## src/rtl/command_issuer_if.sv

```systemverilog
// Host / ALU-side signal bundle for command_issuer.
//
// master : the environment (host command source, ALU result source, result consumer)
// slave  : command_issuer itself
//
// Signals:
//   cmd_in[11:0]   host command {opcode, addr1, addr2, addr3}
//   cmd_valid      host command valid
//   cmd_ready      FIFO has room for a command
//   command[11:0]  command currently presented to the controller stage
//   syscall        one-cycle RUN strobe to the controller stage
//   y[31:0]        ALU/controller result
//   O, C, Z, N     ALU overflow, carry, zero, negative flags
//   res_data[31:0] captured result
//   res_flags[3:0] captured flags {O,C,Z,N}
//   res_valid      result available to host
//   res_ready      host accepts the result
//   fifo_count     number of queued commands
interface command_issuer_if #(
    parameter int unsigned DEPTH = 4
);
    localparam int unsigned CntW = $clog2(DEPTH) + 1;

    logic [11:0]     cmd_in;
    logic            cmd_valid;
    logic            cmd_ready;
    logic [11:0]     command;
    logic            syscall;
    logic [31:0]     y;
    logic            O;
    logic            C;
    logic            Z;
    logic            N;
    logic [31:0]     res_data;
    logic [3:0]      res_flags;
    logic            res_valid;
    logic            res_ready;
    logic [CntW-1:0] fifo_count;

    modport master (
        output cmd_in, cmd_valid, y, O, C, Z, N, res_ready,
        input  cmd_ready, command, syscall, res_data, res_flags, res_valid, fifo_count
    );

    modport slave (
        input  cmd_in, cmd_valid, y, O, C, Z, N, res_ready,
        output cmd_ready, command, syscall, res_data, res_flags, res_valid, fifo_count
    );
endinterface

```

## src/rtl/command_issuer.sv

```systemverilog
// Command issuer: queues host commands in a small FIFO and issues them one at a
// time to a controller stage. Each issue pulses syscall for one cycle, waits a
// fixed settle time (longer for CAS, opcode 3'b111), captures the ALU result and
// flags, and holds them until the host accepts.
//
// Ports:
//   clk     sole clock, rising edge
//   rst_n   asynchronous active-low reset; clears FIFO, FSM and result
//   bus_io  command_issuer_if.slave (command, controller and result signals)
//
// Parameters:
//   DEPTH      FIFO entries, power of 2, >= 2
//   SETTLE     wait cycles after a non-CAS command, >= 1
//   CAS_SETTLE wait cycles after a CAS command, >= 1
module command_issuer #(
    parameter int unsigned DEPTH      = 4,
    parameter int unsigned SETTLE     = 2,
    parameter int unsigned CAS_SETTLE = 4
) (
    input logic              clk,
    input logic              rst_n,
    command_issuer_if.slave  bus_io
);

    localparam int unsigned PtrW      = $clog2(DEPTH);
    localparam int unsigned CntW      = PtrW + 1;
    localparam int unsigned MaxSettle = (CAS_SETTLE > SETTLE) ? CAS_SETTLE : SETTLE;
    localparam int unsigned WaitW     = $clog2(MaxSettle + 1);
    localparam logic [2:0]  OpCas     = 3'b111;

    typedef enum logic [1:0] {
        StIdle,
        StIssue,
        StWait,
        StResult
    } state_e;

    // ------------------------------------------------------------------
    // Command FIFO
    // ------------------------------------------------------------------
    logic [11:0]     mem_q [DEPTH];
    logic [PtrW-1:0] wr_ptr_q;
    logic [PtrW-1:0] rd_ptr_q;
    logic [CntW-1:0] count_q;
    logic [CntW-1:0] count_d;
    logic            cmd_ready;
    logic            push;
    logic            pop;

    // FSM state
    state_e          state_q;
    logic [11:0]     command_q;
    logic            syscall_q;
    logic [WaitW-1:0] wait_q;
    logic [31:0]     res_data_q;
    logic [3:0]      res_flags_q;
    logic            res_valid_q;

    // Ready comes only from registered count; a full FIFO refuses a push even
    // when a pop happens in the same cycle.
    assign cmd_ready = (count_q < CntW'(DEPTH));
    assign push      = bus_io.cmd_valid && cmd_ready;
    assign pop       = (state_q == StIdle) && (count_q != '0);

    always_comb begin
        count_d = count_q;
        if (push && !pop) begin
            count_d = count_q + CntW'(1);
        end else if (pop && !push) begin
            count_d = count_q - CntW'(1);
        end
    end

    // Storage carries no reset: entries are only readable once counted.
    always_ff @(posedge clk) begin
        if (push) begin
            mem_q[wr_ptr_q] <= bus_io.cmd_in;
        end
    end

    // DEPTH is a power of 2, so natural pointer overflow is the modulo wrap.
    always_ff @(posedge clk or negedge rst_n) begin
        if (!rst_n) begin
            wr_ptr_q <= '0;
            rd_ptr_q <= '0;
            count_q  <= '0;
        end else begin
            if (push) begin
                wr_ptr_q <= wr_ptr_q + PtrW'(1);
            end
            if (pop) begin
                rd_ptr_q <= rd_ptr_q + PtrW'(1);
            end
            count_q <= count_d;
        end
    end

    // ------------------------------------------------------------------
    // Issue FSM: IDLE -> ISSUE -> WAIT (n cycles) -> RESULT -> IDLE
    // ------------------------------------------------------------------
    always_ff @(posedge clk or negedge rst_n) begin
        if (!rst_n) begin
            state_q     <= StIdle;
            command_q   <= '0;
            syscall_q   <= 1'b0;
            wait_q      <= '0;
            res_data_q  <= '0;
            res_flags_q <= '0;
            res_valid_q <= 1'b0;
        end else begin
            // syscall is high only in the cycle the FSM sits in ISSUE.
            syscall_q <= 1'b0;
            unique case (state_q)
                StIdle: begin
                    if (pop) begin
                        command_q <= mem_q[rd_ptr_q];
                        syscall_q <= 1'b1;
                        state_q   <= StIssue;
                    end
                end
                StIssue: begin
                    wait_q  <= (command_q[11:9] == OpCas) ? WaitW'(CAS_SETTLE) : WaitW'(SETTLE);
                    state_q <= StWait;
                end
                StWait: begin
                    // The edge ending the last wait cycle captures the result.
                    if (wait_q == WaitW'(1)) begin
                        res_data_q  <= bus_io.y;
                        res_flags_q <= {bus_io.O, bus_io.C, bus_io.Z, bus_io.N};
                        res_valid_q <= 1'b1;
                        state_q     <= StResult;
                    end else begin
                        wait_q <= wait_q - WaitW'(1);
                    end
                end
                StResult: begin
                    // res_valid is always 1 here, so res_ready alone completes.
                    if (bus_io.res_ready) begin
                        res_valid_q <= 1'b0;
                        state_q     <= StIdle;
                    end
                end
                default: begin
                    state_q <= StIdle;
                end
            endcase
        end
    end

    assign bus_io.cmd_ready  = cmd_ready;
    assign bus_io.command    = command_q;
    assign bus_io.syscall    = syscall_q;
    assign bus_io.res_data   = res_data_q;
    assign bus_io.res_flags  = res_flags_q;
    assign bus_io.res_valid  = res_valid_q;
    assign bus_io.fifo_count = count_q;

endmodule
```

## src/flat_wrapper.sv

```systemverilog
// flat-port wrapper written by rule: the top's interface ports become plain ports
module command_issuer_flat 
#(
    parameter int unsigned DEPTH      = 4,
    parameter int unsigned SETTLE     = 2,
    parameter int unsigned CAS_SETTLE = 4
)
  (clk, rst_n, bus_io_cmd_in, bus_io_cmd_valid, bus_io_y, bus_io_O, bus_io_C, bus_io_Z, bus_io_N, bus_io_res_ready, bus_io_cmd_ready, bus_io_command, bus_io_syscall, bus_io_res_data, bus_io_res_flags, bus_io_res_valid, bus_io_fifo_count);
  command_issuer_if #(.DEPTH(DEPTH)) bus_io_i ();
  input logic clk;
  input logic rst_n;
  input wire logic [$bits(bus_io_i.cmd_in)-1:0] bus_io_cmd_in;
  input wire logic [$bits(bus_io_i.cmd_valid)-1:0] bus_io_cmd_valid;
  input wire logic [$bits(bus_io_i.y)-1:0] bus_io_y;
  input wire logic [$bits(bus_io_i.O)-1:0] bus_io_O;
  input wire logic [$bits(bus_io_i.C)-1:0] bus_io_C;
  input wire logic [$bits(bus_io_i.Z)-1:0] bus_io_Z;
  input wire logic [$bits(bus_io_i.N)-1:0] bus_io_N;
  input wire logic [$bits(bus_io_i.res_ready)-1:0] bus_io_res_ready;
  output wire logic [$bits(bus_io_i.cmd_ready)-1:0] bus_io_cmd_ready;
  output wire logic [$bits(bus_io_i.command)-1:0] bus_io_command;
  output wire logic [$bits(bus_io_i.syscall)-1:0] bus_io_syscall;
  output wire logic [$bits(bus_io_i.res_data)-1:0] bus_io_res_data;
  output wire logic [$bits(bus_io_i.res_flags)-1:0] bus_io_res_flags;
  output wire logic [$bits(bus_io_i.res_valid)-1:0] bus_io_res_valid;
  output wire logic [$bits(bus_io_i.fifo_count)-1:0] bus_io_fifo_count;
  assign bus_io_i.cmd_in = bus_io_cmd_in;
  assign bus_io_i.cmd_valid = bus_io_cmd_valid;
  assign bus_io_i.y = bus_io_y;
  assign bus_io_i.O = bus_io_O;
  assign bus_io_i.C = bus_io_C;
  assign bus_io_i.Z = bus_io_Z;
  assign bus_io_i.N = bus_io_N;
  assign bus_io_i.res_ready = bus_io_res_ready;
  assign bus_io_cmd_ready = bus_io_i.cmd_ready;
  assign bus_io_command = bus_io_i.command;
  assign bus_io_syscall = bus_io_i.syscall;
  assign bus_io_res_data = bus_io_i.res_data;
  assign bus_io_res_flags = bus_io_i.res_flags;
  assign bus_io_res_valid = bus_io_i.res_valid;
  assign bus_io_fifo_count = bus_io_i.fifo_count;
  command_issuer #(.DEPTH(DEPTH), .SETTLE(SETTLE), .CAS_SETTLE(CAS_SETTLE)) u_core (.clk(clk), .rst_n(rst_n), .bus_io(bus_io_i));
endmodule
```

## config.mk

```make
export PLATFORM = ihp-sg13g2
export DESIGN_NAME = command_issuer_flat
export DESIGN_NICKNAME = d
export VERILOG_FILES = /design/src/rtl/command_issuer_if.sv /design/src/rtl/command_issuer.sv /design/src/flat_wrapper.sv
export SDC_FILE = /design/constraint.sdc
export NUM_CORES = 1
export LEC_CHECK = 0
export ABC_AREA = 1
export CORE_MARGIN = 24
export CORE_UTILIZATION = 52
export DETAILED_ROUTE_END_ITERATION = 6
export DONT_BUFFER_PORTS = 1
export PLACE_DENSITY = 0.81
export SETUP_SLACK_MARGIN = 0.15
export SLEW_MARGIN = 25
export SYNTH_ARGS = -nofsm -noshare
export SYNTH_HDL_FRONTEND = slang
export SYNTH_SLANG_ARGS = --single-unit
```

## constraint.sdc

```tcl
create_clock -name clk -period 1.6 [get_ports clk]
set_clock_uncertainty 0.05 [all_clocks]
set_input_delay 0.16 -clock clk [delete_from_list [all_inputs] [get_ports clk]]
set_output_delay 0.16 -clock clk [all_outputs]
set_load 0.01 [all_outputs]
```

==> results_dict.tcl <==
set metrics [dict create \
    synthCells 434 \
    ctsLongestPathBuffers 2 \
    post-route-period-util 0.834 \
    slew_headroom 0.888 \
    min_to "u_core.state_q[0]" \
    finalSetupTns_ps 0 \
    placementRows 33 \
    portBuffers 0 \
    hp-start "bus_io_res_ready" \
    cap_violations 0 \
    synth-xor-area-share 0.0118 \
    wirelength_microns 16100 \
    synth.avg_cell_area_sq_um 19.9 \
    grt_usage 0.0700 \
    ant_nets 0 \
    grt_use_metal2 0.173 \
    most-common-layout-cells "110 x dfrbpq_1, 93 x o21ai_1, 57 x nand2_1, 50 x dlygate4sd3_1, 49 x mux2_1" \
    synth_comb_area_leader "compound AO/OA/AOI/OAI gates" \
    leakagePower_nw 447 \
    layout-drive-gt1-share 0.0570 \
    vdd_drop_max_uv 15600 \
    final_nets 613 \
    path_class "reg2reg" \
    min_path_cells 3 \
    grt_pass1_wl_microns 24700 \
    cts_sinks 110 \
    violations "fanout limit" \
    htree_num_levels 4 \
    grt_busiest_layer "Metal2" \
    cts-root-buf "buf_4" \
    crit_arrival_ps 1480 \
    dr.pass1.iters 4 \
    synth_compound_area_frac 0.120 \
    ctsResizeCount 0 \
    die_area_sq_um 31300 \
    die_x_microns 177 \
    grt.overflow.total 0 \
    use_metal4 0 \
    final_common_cell "dfrbpq_1" \
    placed_cell_area_sq_um 8940 \
    n_antenna_cell 0 \
    cts_buffers 17 \
    yosysWarningCount 1 \
    area_delta_synth_final_pct 18.3 \
    utilization 0.636 \
    gp_congestion 0.594 \
    reg2reg_depth 7 \
    rsz0062_at_grt "no" \
    setup_slack_ps 266 \
    cts_hold_buf 49 \
    cts_tree "built" \
    preCtsSetupSlack_ps 285 \
    finalHoldWorstSlack_ps 28.9 \
    worstMarginPinSlew_ps 281 \
    synth-seq-cells 110 \
    rr_startpoint "u_core.bus_io.fifo_count[2]" \
    hpwlAfterDp_microns 11700 \
    worstSetupStartpointType "flip-flop" \
    ios 106 \
    seq_area_frac_synth 0.625 \
    synth_area_sq_um 8630 \
    initial_core_util 0.538 \
    grt_antenna_before_repair 0 \
    vias 3368 \
    drv_slew 0 \
    use_metal3 0.113 \
    clk_latency_ps 340 \
    synth-simple-area-share 0.0825 \
    routedWlPerCell_microns 28.7 \
    clk_pin_slew_ps 40 \
    power_density_nw_per_um2 972 \
    dieHeight_microns 177 \
    cp_data_required_time_ps 1750 \
    fmax_ghz 0.750 \
    grt_max_degree 63 \
    worst-path-max-fanout 8 \
    num_tap_cells 0 \
    status "complete, but fails checks" \
    finalInstanceArea_sq_um 10200 \
    reg2reg_slack_ps 270 \
    synth_cell_type_count 21 \
    muxShareOfSynthArea 0.103 \
    grt_pass1_vias 3533 \
    viasPerCell 6.00 \
    r2r_end "u_core.mem_q[0][4]" \
    setup_viol 0 \
    drc 0 \
    core-area_sq_um 16000 \
    critPathCaptureType "flip-flop" \
    finalHoldViolCount 0 \
    drt-initial-drc-count 122 \
    drv_fanout 2 \
    min_path_type "in2reg" \
    fin_crit_ps 1330 \
    postCtsSetupRepairBufs 0 \
]
==> critical path, cell delays in order, from the launching register on <==
cell	delay [ps]
dfrbpq_1	240
nor2_2	210
inv_2	70
nor2_2	80
nand2_2	120
buf_1	140
buf_1	150
o21ai_1	120
==> synthesized netlist by cell type, drive strengths merged <==
cell      n  share of area
dfrbpq  110           0.62
o21ai    93          0.098
nand2    60          0.052
mux2     49           0.10
inv      40          0.026
buf      22          0.031
nor2     22          0.020
a21oi    20          0.021
nand3     6         0.0063
xnor2     6          0.010
a22oi     1         0.0013
nand3b    1         0.0015
nand4     1         0.0013
nor3      1         0.0019
tiehi     1        0.00084
xor2      1         0.0017
==> layout make-up <==
| type | instances | area, sq um |
|---|---|---|
| Fill cell | 723 | 5840 |
| Sequential cell | 110 | 5390 |
| Multi-Input combinational cell | 261 | 2740 |
| Timing Repair Buffer | 83 | 1100 |
| Clock buffer | 17 | 392 |
| Tie cell | 48 | 348 |
| Inverter | 40 | 227 |
| Clock inverter | 2 | 10.9 |
==> where the power goes <==
part	internal [mW]	switching (mW)
clock network	0.759	0.627
logic	1.07	1.16
registers	5.54	0.766
==> routing by layer <==
metal	routed length, microns	vias to the layer above
Metal4	222	2
Metal2	8450	1563
Metal3	7440	59
Metal5	7	-
Metal1	-	1744
==> cell families after synthesis <==
family,count (synthesis)
compound gates,114
flops,110
simple gates,91
buf+inv,62
mux,49
xor+xnor,7
other cells,1
==> sequential cells by signal, summed over array words and instances (netlist names), 2 cells and up <==
register	cells
u_core.bus_io.res_data	32
u_core.bus_io.fifo_count	3
u_core.bus_io.res_flags	4
u_core.wr_ptr_q	2
u_core.wait_q	3
u_core.mem_q	48
u_core.state_q	2
u_core.rd_ptr_q	2
u_core.bus_io.command	12
==> worst max path at each step <==
stage               depth (start not counted)                         from  slack, ps                   endpoint
floorplan                                   6  u_core.bus_io.fifo_count[2]        590  u_core.bus_io.command[11]
global placement                            6  u_core.bus_io.fifo_count[2]        340   u_core.bus_io.command[8]
detailed placement                          6  u_core.bus_io.fifo_count[2]        290   u_core.bus_io.command[6]
CTS                                         6  u_core.bus_io.fifo_count[2]        280   u_core.bus_io.command[6]
global route                                6  u_core.bus_io.fifo_count[2]        170   u_core.bus_io.command[6]
finish                                      7  u_core.bus_io.fifo_count[2]        270         u_core.mem_q[0][4]
==> per-stage QoR <==
stage / std cells / total power [mW]
2_1_floorplan: 481 / 7.82
3_3_place_gp: 491 / 8.29
3_5_place_dp: 491 / 8.43
4_1_cts: 559 / 9.90
5_1_grt: 561 / 10.4
6_report: 561 / 9.92
No activity file was read; power rests on OpenSTA's default activity.
